$ cat src/rtl/demux_pkg.sv
// demux_pkg: shared constants and types for the 1-to-4 holding demultiplexer.
//   WIDTH_DEF : default data width of the input word and each output slot
//   NUM_OUT   : number of destination slots
//   sel_t     : slot-select index type (0..NUM_OUT-1)
package demux_pkg;

  localparam int WIDTH_DEF = 64;
  localparam int NUM_OUT   = 4;

  typedef logic [1:0] sel_t;

endpackage

$ cat src/rtl/demux_slot.sv
// demux_slot: one-entry holding register with a valid flag.
//   clk, reset_n : clock (rising edge), asynchronous active-low reset
//   load         : capture load_data this edge and mark the slot full
//   load_data    : word to capture
//   drain        : consumer takes the held word this edge
//   valid        : slot holds an undelivered word
//   data         : held word; keeps its last value after being drained
module demux_slot
  import demux_pkg::*;
#(
  parameter int WIDTH = WIDTH_DEF
) (
  input  logic             clk,
  input  logic             reset_n,
  input  logic             load,
  input  logic [WIDTH-1:0] load_data,
  input  logic             drain,
  output logic             valid,
  output logic [WIDTH-1:0] data
);

  // Load wins over drain, so a same-edge drain and reload keeps the slot full
  // with the new word.
  always_ff @(posedge clk or negedge reset_n) begin
    if (!reset_n) begin
      // NOTE: sequential state uses non-blocking assignments so every slot and
      // the counter update from the same pre-edge values.
      valid <= 1'b0;
    end else if (load) begin
      valid <= 1'b1;
    end else if (drain) begin
      valid <= 1'b0;
    end
  end

  // NOTE: the data register is deliberately reset; held words must read as
  // zero during reset, not just be invalidated.
  always_ff @(posedge clk or negedge reset_n) begin
    if (!reset_n) begin
      data <= '0;
    end else if (load) begin
      data <= load_data;
    end
  end

endmodule

$ cat src/rtl/demux64x1_4.sv
// demux64x1_4: routes an offered word into one of four one-entry holding slots.
// Optional macro DEMUX_BCAST_EN adds in_bcast, which loads all four slots.
//   clk, reset_n : clock (rising edge), asynchronous active-low reset
//   in_data      : word to route            in_sel    : destination slot 0..3
//   in_valid     : word offered             in_ready  : word accepted this cycle
//   in_bcast     : (DEMUX_BCAST_EN only) route the word to every slot
//   out_data     : held word of slot i at [i*WIDTH +: WIDTH]
//   out_valid    : slot i holds an undelivered word
//   out_ready    : consumer i takes its slot this cycle
//   xfer_count   : number of accepted input words, wraps at 2^32
module demux64x1_4
  import demux_pkg::*;
#(
  parameter int WIDTH = WIDTH_DEF
) (
  input  logic                   clk,
  input  logic                   reset_n,
`ifdef DEMUX_BCAST_EN
  input  logic                   in_bcast,
`endif
  input  logic [WIDTH-1:0]       in_data,
  input  sel_t                   in_sel,
  input  logic                   in_valid,
  output logic                   in_ready,
  output logic [NUM_OUT*WIDTH-1:0] out_data,
  output logic [NUM_OUT-1:0]     out_valid,
  input  logic [NUM_OUT-1:0]     out_ready,
  output logic [31:0]            xfer_count
);

  logic [NUM_OUT-1:0] slot_free;   // empty, or being drained this cycle
  logic [NUM_OUT-1:0] load;
  logic               accept;

  assign slot_free = ~out_valid | out_ready;

  // in_ready depends only on slot state and the select, never on in_valid.
`ifdef DEMUX_BCAST_EN
  assign in_ready = in_bcast ? (&slot_free) : slot_free[in_sel];
`else
  assign in_ready = slot_free[in_sel];
`endif

  assign accept = in_valid & in_ready;

  always_comb begin
    // NOTE: default first so every path assigns load and no latch is inferred.
    load = '0;
`ifdef DEMUX_BCAST_EN
    if (accept && in_bcast) begin
      load = '1;
    end else if (accept) begin
      load[in_sel] = 1'b1;
    end
`else
    if (accept) begin
      load[in_sel] = 1'b1;
    end
`endif
  end

  for (genvar i = 0; i < NUM_OUT; i++) begin : g_slot
    demux_slot #(.WIDTH(WIDTH)) u_slot (
      .clk       (clk),
      .reset_n   (reset_n),
      .load      (load[i]),
      .load_data (in_data),
      .drain     (out_ready[i]),
      .valid     (out_valid[i]),
      .data      (out_data[i*WIDTH +: WIDTH])
    );
  end

  // One count per accepted word, broadcast included; wraps naturally.
  always_ff @(posedge clk or negedge reset_n) begin
    if (!reset_n) begin
      xfer_count <= '0;
    end else if (accept) begin
      xfer_count <= xfer_count + 32'd1;
    end
  end

endmodule

$ cat config.mk
export PLATFORM = asap7
export DESIGN_NAME = demux64x1_4
export DESIGN_NICKNAME = d
export VERILOG_FILES = /design/src/rtl/demux_pkg.sv /design/src/rtl/demux_slot.sv /design/src/rtl/demux64x1_4.sv
export SDC_FILE = /design/constraint.sdc
export NUM_CORES = 1
export LEC_CHECK = 0
export BUFFER_PORTS_ARGS = -buffer_cell BUFx2_ASAP7_75t_R
export CAP_MARGIN = 15
export CORE_MARGIN = 1
export CORE_UTILIZATION = 49
export CORNER = TC
export DETAILED_ROUTE_END_ITERATION = 8
export PLACE_DENSITY = 0.89
export RECOVER_POWER = 25
export SLEW_MARGIN = 40
export SYNTH_ARGS = -nofsm -noshare
export SYNTH_HDL_FRONTEND = slang
export SYNTH_SLANG_ARGS = --single-unit
$ cat constraint.sdc
# times in ps, capacitances in fF
create_clock -name clk -period 255 [get_ports clk]
set_input_delay 51 -clock clk [delete_from_list [all_inputs] [get_ports clk]]
set_output_delay 51 -clock clk [all_outputs]
set_load 0.5 [all_outputs]
# Yosys cells after proc, flatten, opt, wreduce, memory -nomap -nowiden
# Index checks and enable logic that the tools add are counted.
# Widths: inputs -> output; s select.
[word_totals] reg_bits=292 latch_bits=0 mem_bits_rw=0 rom_bits=0 inputBits=73 out_inout_bits=293 elab_cells=33 memories=0
[op_classes] n_addsub=1 mul=0 div_mod_pow=0 magnitude_cmp=2 eq_ne=0 shift=0 n_mux=13 n_bitwise=3 reduce_logical=5
[op_table] op="$add 32x1->32 const B" count=1
[op_table] op="$mux 1" count=10
[op_table] op="$reduce_bool 2->1" count=4
[op_table] op="$mux 4" count=1
[op_table] op="$not 4->4" count=1
[op_table] op="$or 4x4->4" count=1
[op_table] op="$lt 2x3->1 const B" count=1
[op_table] op="$bmux 1 s2" count=1
[op_table] op="$demux 1 s2" count=1
[op_table] op="$ge 2x1->1 const B" count=1
[op_table] op="$and 1x1->1" count=1
[op_table] op="$logic_and 1x1->1" count=1

# Longest topological paths before layout
# Gate-level depths: netlist of run 1.
[logic_depth] ltp_word=7 ltp_mapped=8 depth_no_buf=5

# Cells and area by module
# From an unflattened synthesis of run 1, not the netlist that was laid out.
[hier_totals] hier_cells=1288 hier_area_um2=191.027
[by_module_without_submodules] module="demux_slot" instances=4 cells_each=275 area_each_um2=40.999 seq_area_each_um2=24.640
[by_module_without_submodules] module="demux64x1_4" instances=1 cells_each=188 area_each_um2=27.031 seq_area_each_um2=12.131

# Worst setup path before layout of run 1
# No wires, ideal clock.
[synth_timing] path_kind="register to register" start="register xfer_count[3]" end="register xfer_count[22]" arrival_time_ps=267.9 setup_slack_ps=-41.2 path_stages_with_launch=7 n_path_buf=1 period_less_slack_ps=296.2 cell_sequence="DFFASRHQNx1 -> OR4x2 -> NOR2x2 -> AND4x2 -> BUFx6f -> AND4x2 -> XNOR2x1"
[synth_via] elab_chain_len=1
[synth_lines] item="start, declared" line="demux64x1_4.sv:28" rtl="output logic [31:0] xfer_count"
[synth_lines] item="start signal, assigned" line="demux64x1_4.sv:79" rtl="xfer_count <= xfer_count + 32'd1;"
[synth_lines] item="$add 32x1->32" line="demux64x1_4.sv:79"
# Every way passes these cells.
# A chain may end at the register's enable or synchronous reset.

# Final worst setup path of run 1
[layout_timing] start="register g_slot[0].u_slot.valid" end="output in_ready"
[layout_via] elab_chain_len=4
[layout_lines] item="start, declared" line="demux_slot.sv:18" rtl="output logic valid,"
[layout_lines] item="start signal, assigned" line="demux_slot.sv:28" rtl="valid <= 1'b0;"
[layout_lines] item="start signal, assigned" line="demux_slot.sv:30" rtl="valid <= 1'b1;"
[layout_lines] item="start signal, assigned" line="demux_slot.sv:32" rtl="valid <= 1'b0;"
[layout_lines] item="$not 4->4" line="demux64x1_4.sv:35" rtl="assign slot_free = ~out_valid | out_ready;"
[layout_lines] item="$or 4x4->4" line="demux64x1_4.sv:35"
[layout_lines] item="$bmux 1 s2" line="demux64x1_4.sv:41" rtl="assign in_ready = slot_free[in_sel];"
[layout_lines] item="$mux 1 (not written as such)" line="demux64x1_4.sv:41"
[layout_lines] item="end, declared" line="demux64x1_4.sv:24" rtl="output logic in_ready,"
# Every way passes these cells. The select of a mux whose other input is x is not followed.

==> results of run 1 <==
## power breakdown
part,internal [W],switching [W]
sequential,0.00156,0.000222
clock,0.000540,0.000509
combinational,0.00128,0.000983
total,0.00337,0.00171
## state kept, by name, summed over array words and instances, names as in the netlist
| register | flops |
|---|---|
| xfer_count | 32 |
| g_slot.u_slot.valid | 4 |
| g_slot.u_slot.data | 256 |
## metrics by stage
stage / util, % / setup TNS, ps
5_1_grt: 79.3 / -6336
4_1_cts: 71.8 / -2524
3_5_place_dp: 63.0 / -4025
6_report: 79.3 / -4881
3_3_place_gp: 63.0 / -3436
2_1_floorplan: - / -511
## worst paths after layout
kind / start / endpoint / slack [ps]
min in group asynchronous: reset_n / g_slot[2].u_slot.data[32] / 49
max reg2reg: g_slot[0].u_slot.valid / g_slot[0].u_slot.data[53] / -44
max in group asynchronous: reset_n / g_slot[0].u_slot.data[4] / 147
max: g_slot[0].u_slot.valid / in_ready / -73
min reg2reg: g_slot[0].u_slot.data[49] / g_slot[0].u_slot.data[49] / 71
min: in_data[3] / g_slot[2].u_slot.data[3] / 11
## layer usage
metal / track usage, % / vias up / part of all wire [%]
M1: - / 5975 / -
M2: 31.1 / 9867 / 26
M3: 31.5 / 2471 / 52
M4: 5.36 / 410 / 17
M5: 3.91 / 4 / 5.8
M6: 0.0136 / 0 / 0.013
M7: 0.0853 / - / 0
## repair_timing
| action | CTS | global route |
|---|---|---|
| setup endpoints to repair | 199 | 421 |
| gates cloned | 13 | 14 |
| setup buffers | 70 | 225 |
| endpoints found under the hold margin | 325 | 3 |
| pin swaps | 27 | 32 |
| hold buffers | 141 | 2 |
## cells in the mapped netlist
library cell  count
INVx1           299
DFFASRHQNx1     292
NOR2x1          204
AO21x1          192
OA21x2           69
NAND2x1          66
BUFx2            49
XNOR2x1          19
OR4x1            14
AND3x1           13
BUFx3            12
AND4x2           11
XNOR2x2           9
AND4x1            6
OR5x1             6
OR2x2             5
OR3x1             5
AND5x1            4
BUFx6f            4
AND2x2            3
AND3x2            1
AOI21x1           1
INVx2             1
NOR2x2            1
NOR3x1            1
OA211x2           1
OA31x2            1
OAI21x1           1
OR4x2             1
TIEHIx1           1
## kinds of logic after synthesis
family / Yosys count / share of synthesized area, %
XOR/XNOR: 28 / 2.52
AND/OR/NAND/NOR: 341 / 16.3
AO/OA/AOI/OAI: 265 / 12.9
buffers and inverters: 365 / 9.70
flip-flops: 292 / 58.5
other: 1 / 0.0231
## worst register-to-register path, stage by stage (launching register included)
cell and delay (ps):
DFFASRHQNx1 62, OR4x1 24, BUFx3 19, INVx2 7, OR4x2 66, BUFx12f 32
BUFx12f 29, NAND2x2 16, OA21x2 23
## layout make-up
cell class              instances  area (sq um)  share of cell area, %
inverters                     300          13.8                   4.56
repair buffers                931          85.2                   28.2
tie cells                     292          12.8                   4.23
clock buffers                  48          7.25                   2.40
clock inverters                 5         0.612                  0.203
flip-flops and latches        292           111                   36.6
multi-input cells             635          67.5                   22.4
well taps                     144          4.20                   1.39
==> impl_metrics.py, run 1 <==
metrics = {
    "run_status": {
        "status": "finished with violations",
        "violations": "setup timing",
    },
    "final_layout": {
        "postLayoutCellArea_sq_um": 302,
        "layoutNonFillerInstCount": 2647,
        "layout-drive-gt1-share_pct": 49.6,
        "most-common-layout-cells": "BUFx3 (463), BUFx2 (385), DFFASRHQNx1 (292), TIEHIx1 (292), INVx1 (266)",
        "antennaDiodeCount": 0,
        "num-fill-cells": 1118,
        "syn_to_final_growth_pct": 59.7,
        "final_common_cell": "BUFx3",
        "fin_nets": 2560,
    },
    "critical_path": {
        "cp.arrival_ps": 277,
        "cp_slowest_cell": "DFFASRHQNx1",
        "max_stage_delay_ps": 64,
        "r2r_cells": 8,
        "worst-path-stages": 4,
        "cp.buffers_inverters": 1,
        "crit_family": "flip-flops",
        "crit_path_start_kind": "flop",
        "cp_max_fo": 2,
        "end_kind": "output pin",
        "required_ps": 204,
        "worstSetupPathType": "reg2out",
        "path_cells": "OR4x1, OA31x2, OA21x2, BUFx3",
    },
    "timing": {
        "skew_ps": 10.3,
        "finalSetupViolCount": 221,
        "fmax_ghz": 3.05,
        "setup_ws_ps": -72.9,
        "rsz0062_at_grt": "true",
        "hold_slack_ps": 10.6,
        "hold_violations": 0,
        "relSlewSlack_pct": 62.1,
        "worst_pin_slew_ps": 121,
        "post-route-period-util_pct": 129,
        "maxSlewViolCount": 0,
        "finalCriticalPeriod_ps": 328,
    },
    "placement": {
        "dp_slack_ps": -37.4,
        "dp_hpwl_mm": 3.59,
        "postPlaceCellArea_sq_um": 240,
        "port_buffers": 365,
        "gp_congestion": 0.606,
        "place_inst": 2139,
    },
    "synth": {
        "synth.cell_area_sq_um": 189,
        "yosysWarnings": 1,
        "synth_top_area_cell": "DFFASRHQNx1",
        "syn_inst": 1292,
        "syn_area_per_cell_sq_um": 0.146,
        "synth_top_area_share_pct": 58.5,
        "synth-seq-cells": 292,
        "yosys-top-cells-area": "DFFASRHQNx1 (59%), NOR2x1 (9.4%), AO21x1 (8.9%)",
        "synth.distinct_cells": 30,
        "yosysSeqAreaShare_pct": 58.5,
    },
    "floorplan": {
        "fp.dieArea_sq_um": 469,
        "start_util_pct": 49.6,
        "die_x_um": 21.6,
        "io_pins": 366,
        "fp.dieH_um": 21.6,
        "rows": 72,
        "coreArea_sq_um": 381,
    },
    "clocking": {
        "clock_latency_ps": 100,
        "cts_sinks": 292,
        "htreeDepth": 2,
        "clk_pin_slew_ps": 19,
        "clk_path_buf_depth": 3,
        "cts_tree": "built",
        "cts_buffers": 35,
        "cts-root-buf": "BUFx4",
    },
    "global_route": {
        "grt_use_total_pct": 14.7,
        "grt_max_degree": 67,
        "globalRouteOverflowTotal": 0,
        "grt_pass1_wl_mm": 8.65,
        "grt_pass1_vias": 15300,
    },
    "job": {
        "max_cap_viol_count": 0,
    },
    "pwr": {
        "power_leakage_nw": 249,
        "power.total_w": 0.00509,
        "power_density_nw_per_um2": 16800,
        "ir_worst_vdd_uv": 7390,
    },
    "detailed_routing": {
        "wl_m3_mm": 3.84,
        "drt_pass1_iterations": 5,
        "wl_m4_mm": 1.27,
        "drt-total-wl_mm": 7.44,
        "drc_errors": 0,
        "vias_per_cell": 7.07,
        "avgRoutedWirePerCell_um": 2.81,
        "m2_length_mm": 1.90,
        "vias": 18700,
        "ant_nets": 0,
        "dr.first_iter.drc_count": 485,
    },
    "min_path": {
        "min_path_cells": 4,
        "holdCritPathClass": "in2reg",
    },
}
Power figures use the tool's default switching activity.
==> inputs of run 2 (changes only) <==
--- a/config.mk
+++ b/config.mk
@@ -11,8 +11,10 @@
 export CORE_UTILIZATION = 49
 export CORNER = TC
 export DETAILED_ROUTE_END_ITERATION = 8
+export GPL_ROUTABILITY_DRIVEN = 0
 export PLACE_DENSITY = 0.89
 export RECOVER_POWER = 25
+export REMOVE_ABC_BUFFERS = 1
 export SLEW_MARGIN = 40
 export SYNTH_ARGS = -nofsm -noshare
 export SYNTH_HDL_FRONTEND = slang
==> impl_metrics.py, run 2 (synthesis gave the netlist of run 1 again) <==
metrics = {
    "final_layout": {
        "most-common-layout-cells": "BUFx3 (458), BUFx2 (380), DFFASRHQNx1 (292), TIEHIx1 (292), INVx1 (266)",
        "top_register": "g_slot.u_slot.data",
        "layout-drive-gt1-share_pct": 49.7,
        "final_common_cell": "BUFx3",
        "antennaDiodeCount": 0,
        "largest_register_ffs": 256,
        "fin_nets": 2545,
        "largest_registers": "g_slot.u_slot.data x256, xfer_count x32, g_slot.u_slot.valid x4",
        "syn_to_final_growth_pct": 60.2,
        "postLayoutCellArea_sq_um": 303,
    },
    "timing": {
        "maxSlewViolCount": 0,
        "post-route-period-util_pct": 131,
        "tns_ps": -4392,
        "finalCriticalPeriod_ps": 334,
        "setup_ws_ps": -78.7,
        "relSlewSlack_pct": 51.3,
        "finalSetupViolCount": 279,
        "skew_ps": 8.75,
        "worst_pin_slew_ps": 156,
        "fmax_ghz": 3.00,
        "hold_violations": 0,
        "rsz0062_at_grt": "true",
    },
    "floorplan": {
        "fp.dieH_um": 21.6,
        "fp.dieArea_sq_um": 469,
        "start_util_pct": 49.6,
        "die_x_um": 21.6,
        "rows": 72,
        "io_pins": 366,
        "coreArea_sq_um": 381,
    },
    "pwr": {
        "power.total_w": 0.00523,
        "power_leakage_nw": 251,
        "power_density_nw_per_um2": 17300,
        "ir_worst_vdd_uv": 8060,
    },
    "critical_path": {
        "worstSetupPathType": "reg2out",
        "cp.arrival_ps": 283,
        "end_kind": "output pin",
        "required_ps": 204,
        "crit_path_start_kind": "flop",
        "cp_max_fo": 2,
    },
    "placement": {
        "postPlaceCellArea_sq_um": 241,
        "dp_hpwl_mm": 3.44,
        "port_buffers": 365,
    },
    "global_route": {
        "grt_use_total_pct": 14.6,
        "grt_pass1_wl_mm": 8.64,
        "globalRouteOverflowTotal": 0,
        "grt_pass1_vias": 15500,
        "grt_max_degree": 55,
    },
    "clocking": {
        "clk_path_buf_depth": 3,
        "cts_buffers": 35,
        "cts-root-buf": "BUFx4",
        "clk_pin_slew_ps": 18,
        "htreeDepth": 2,
        "clock_latency_ps": 99,
        "cts_tree": "built",
        "cts_sinks": 292,
    },
    "run_status": {
        "violations": "setup timing",
        "status": "finished with violations",
    },
    "job": {
        "max_cap_viol_count": 0,
    },
    "detailed_routing": {
        "vias": 18700,
        "drc_errors": 0,
        "avgRoutedWirePerCell_um": 2.76,
        "dr.first_iter.drc_count": 591,
        "ant_nets": 0,
        "drt_pass1_iterations": 4,
        "vias_per_cell": 7.08,
        "drt-total-wl_mm": 7.28,
    },
    "min_path": {
        "holdCritPathClass": "in2reg",
    },
}
run 2: cell count changes in the layout (fill, tap and decap cells not counted), sizes merged:
cell / change
BUF: -4
CKINVDC: -1
INV: -3
run 2: path summary, 6_finish.rpt:
path	start	to	slack, ps	depth (start not counted)
setup reg to reg	g_slot[0].u_slot.valid	xfer_count[2]	-47	6
max in group asynchronous	reset_n	g_slot[1].u_slot.data[33]	128	5
hold / removal	out_ready[1]	g_slot[1].u_slot.valid	7	4
setup / recovery	g_slot[0].u_slot.valid	in_ready	-79	4
hold reg to reg	g_slot[0].u_slot.data[49]	g_slot[0].u_slot.data[49]	74	2
min in group asynchronous	reset_n	g_slot[0].u_slot.data[35]	46	4
run 2: final cells by class:
cell class / instances / area [sq um]
repair buffers: 916 / 84.8
clock buffers: 59 / 8.85
tie cells: 292 / 12.8
fillers: 1057 / 78.1
multi-input cells: 635 / 67.9
clock inverters: 1 / 0.0729
inverters: 300 / 13.7
well taps: 144 / 4.20
flip-flops and latches: 292 / 111
run 2: power by group:
part | internal [W] | total [W] | switching (W)
combinational | 0.00130 | 0.00229 | 0.000987
clock | 0.000649 | 0.00116 | 0.000514
sequential | 0.00156 | 0.00178 | 0.000225
total | 0.00351 | 0.00523 | 0.00172
run 2: per-stage QoR:
step	setup WS [ps]	utilization, %	hold WS (ps)	instances
global placement	-29.7	63.2	61.4	2144
finish	-78.7	79.5	6.51	2639
floorplan	-418	-	29.8	1518
detailed placement	-34.2	63.2	60.2	2144
global route	-85.7	79.5	1.04	2639
CTS	-66.5	72.1	0.528	2411
run 2: routing by layer:
layer	vias to the layer above	wire, um	global-route usage, %
M7	-	0	0
M6	2	1	0
M5	4	426	4.48
M4	437	1240	4.64
M3	2589	3820	32.3
M2	9704	1790	30.0
M1	5956	-	-
run 2: worst max-delay path, cell delays in order (launching register included):
cell and delay [ps]:
DFFASRHQNx1 65, OR4x1 45, OA31x2 35, OA21x2 21, BUFx3 18
run 2: what timing repair did:
action                                  in CTS  in global routing
gates cloned                                18                  7
endpoints found under the setup margin     169                456
setup buffers                               57                220
hold endpoints to repair                   312                  2
hold buffers                               135                  1
pin swaps                                   31                 27
gates resized for setup                    220                190
==> inputs of run 3 (changes only) <==
--- a/config.mk
+++ b/config.mk
@@ -8,11 +8,11 @@
 export BUFFER_PORTS_ARGS = -buffer_cell BUFx2_ASAP7_75t_R
 export CAP_MARGIN = 15
 export CORE_MARGIN = 1
-export CORE_UTILIZATION = 49
+export CORE_UTILIZATION = 55
 export CORNER = TC
 export DETAILED_ROUTE_END_ITERATION = 8
 export GPL_ROUTABILITY_DRIVEN = 0
-export PLACE_DENSITY = 0.89
+export PLACE_DENSITY = 0.94
 export RECOVER_POWER = 25
 export REMOVE_ABC_BUFFERS = 1
 export SLEW_MARGIN = 40
==> constraint.sdc (replaced) <==
# times in ps, capacitances in fF
create_clock -name clk -period 340 [get_ports clk]
set_input_delay 68 -clock clk [delete_from_list [all_inputs] [get_ports clk]]
set_output_delay 68 -clock clk [all_outputs]
set_load 0.5 [all_outputs]
==> impl_metrics.py, run 3 (synthesis gave the netlist of run 1 again) <==
metrics = {
    "final_layout": {
        "top_register": "g_slot.u_slot.data",
        "layout-drive-gt1-share_pct": 31.2,
        "final_common_cell": "BUFx2",
        "most-common-layout-cells": "BUFx2 (446), INVx1 (299), DFFASRHQNx1 (292), TIEHIx1 (292), NOR2x1 (204)",
        "largest_registers": "g_slot.u_slot.data x256, xfer_count x32, g_slot.u_slot.valid x4",
        "largest_register_ffs": 256,
        "syn_to_final_growth_pct": 30.7,
        "num-fill-cells": 1274,
        "fin_nets": 2105,
        "antennaDiodeCount": 0,
    },
    "floorplan": {
        "io_pins": 366,
        "rows": 68,
        "fp.dieArea_sq_um": 422,
        "start_util_pct": 55.8,
        "die_x_um": 20.5,
        "fp.dieH_um": 20.5,
        "coreArea_sq_um": 339,
    },
    "critical_path": {
        "worstSetupPathType": "reg2out",
        "cp_max_fo": 2,
        "end_kind": "output pin",
        "path_cells": "OR4x1, OA31x2, OA21x2, BUFx3",
        "r2r-end": "xfer_count[19]",
        "r2r_cells": 5,
        "required_ps": 272,
        "r2r-start": "xfer_count[2]",
        "reg2reg_slack_ps": 28,
        "cp.buffers_inverters": 1,
        "cp_slowest_cell": "DFFASRHQNx1",
        "max_stage_delay_ps": 62,
        "crit_path_start_kind": "flop",
        "startpoint": "g_slot[0].u_slot.valid",
        "crit_family": "flip-flops",
        "endpoint": "in_ready",
        "cp.arrival_ps": 266,
        "worst-path-stages": 4,
    },
    "pwr": {
        "power_leakage_nw": 163,
        "ir_worst_vdd_uv": 4550,
        "power.total_w": 0.00324,
        "power_density_nw_per_um2": 13100,
    },
    "timing": {
        "setup_ws_ps": 5.67,
        "rsz0062_at_grt": "true",
        "finalSetupViolCount": 0,
        "worst_pin_slew_ps": 276,
        "skew_ps": 6.85,
        "hold_violations": 0,
        "hold_slack_ps": 9.44,
        "tns_ps": 0,
        "fmax_ghz": 2.99,
        "maxSlewViolCount": 0,
        "post-route-period-util_pct": 98.3,
        "relSlewSlack_pct": 13.6,
        "finalCriticalPeriod_ps": 334,
    },
    "detailed_routing": {
        "drt_pass1_iterations": 4,
        "dr.first_iter.drc_count": 334,
        "vias": 14900,
        "avgRoutedWirePerCell_um": 2.24,
        "vias_per_cell": 6.79,
        "drt-total-wl_mm": 4.91,
        "drc_errors": 0,
        "ant_nets": 0,
    },
    "placement": {
        "dp_slack_ps": 15.6,
        "port_buffers": 365,
        "dp_hpwl_mm": 3.28,
    },
    "run_status": {
        "status": "complete, no violations",
    },
    "global_route": {
        "grt_pass1_wl_mm": 7.52,
        "grt_max_degree": 59,
        "grt_pass1_vias": 13800,
        "globalRouteOverflowTotal": 0,
        "grt_use_total_pct": 13.7,
    },
    "clocking": {
        "clk_pin_slew_ps": 16,
        "htreeDepth": 2,
        "clk_path_buf_depth": 3,
        "cts-root-buf": "BUFx4",
        "clock_latency_ps": 94,
        "cts_buffers": 36,
        "cts_sinks": 292,
        "cts_tree": "built",
    },
    "job": {
        "max_cap_viol_count": 0,
    },
    "min_path": {
        "holdCritPathClass": "in2reg",
    },
}
[run 3: how the worst min path moves through the flow]
stage                                endpoint           start  slack [ps]  depth (start not counted)
floorplan            g_slot[0].u_slot.data[0]         reset_n          47                          0
finish                 g_slot[1].u_slot.valid    out_ready[1]           9                          3
CTS                 g_slot[1].u_slot.data[29]     in_data[29]         0.4                          2
global placement               xfer_count[31]  xfer_count[31]          59                          1
global route           g_slot[1].u_slot.valid    out_ready[1]           3                          3
detailed placement             xfer_count[31]  xfer_count[31]          60                          1
[run 3: area by class of cell]
cell class / instances / area, sq um / area share (%)
well taps: 136 / 3.97 / 1.60
multi-input cells: 634 / 60.1 / 24.3
inverters: 300 / 13.1 / 5.31
clock buffers: 60 / 9.23 / 3.73
repair buffers: 476 / 37.0 / 15.0
clock inverters: 4 / 0.306 / 0.124
flip-flops and latches: 292 / 111 / 44.8
tie cells: 292 / 12.8 / 5.17
[run 3: power by group]
group          internal [W]  switching, W  total (W)
sequential          0.00117      0.000200    0.00137
combinational      0.000526      0.000457   0.000983
clock              0.000513      0.000371   0.000885
total               0.00221       0.00103    0.00324
[run 3: timing repair]
item                                   CTS  global route
setup buffers                            5             0
endpoints found under the hold margin  275             4
hold buffers                            66             1
pin swaps                                1             1
cloned                                   0             0
setup endpoints to repair                1             1
gates resized for setup                  0             1
[run 3: through the flow]
| step | util (%) | instance area (sq um) | cells |
|---|---|---|---|
| 2_1_floorplan | - | 197 | 1518 |
| 3_3_place_gp | 68.5 | 232 | 2056 |
| 3_5_place_dp | 68.7 | 233 | 2058 |
| 4_1_cts | 73.1 | 248 | 2193 |
| 5_1_grt | 72.9 | 247 | 2194 |
| 6_report | 72.9 | 247 | 2194 |
[run 3: worst min-delay path, cell delays in order]
cell    delay, ps
BUFx2          15
NOR2x1         11
OR2x2          24
[run 3: metal layers]
layer	wire length, um	part of all wire, %	global-route usage [%]	vias to the layer above
M1	-	-	-	5078
M2	1360	28	28.9	7895
M3	2500	51	29.2	1626
M4	771	16	4.74	305
M5	273	5.6	4.47	2
M6	2	0.041	0	0
M7	0	0	0	-
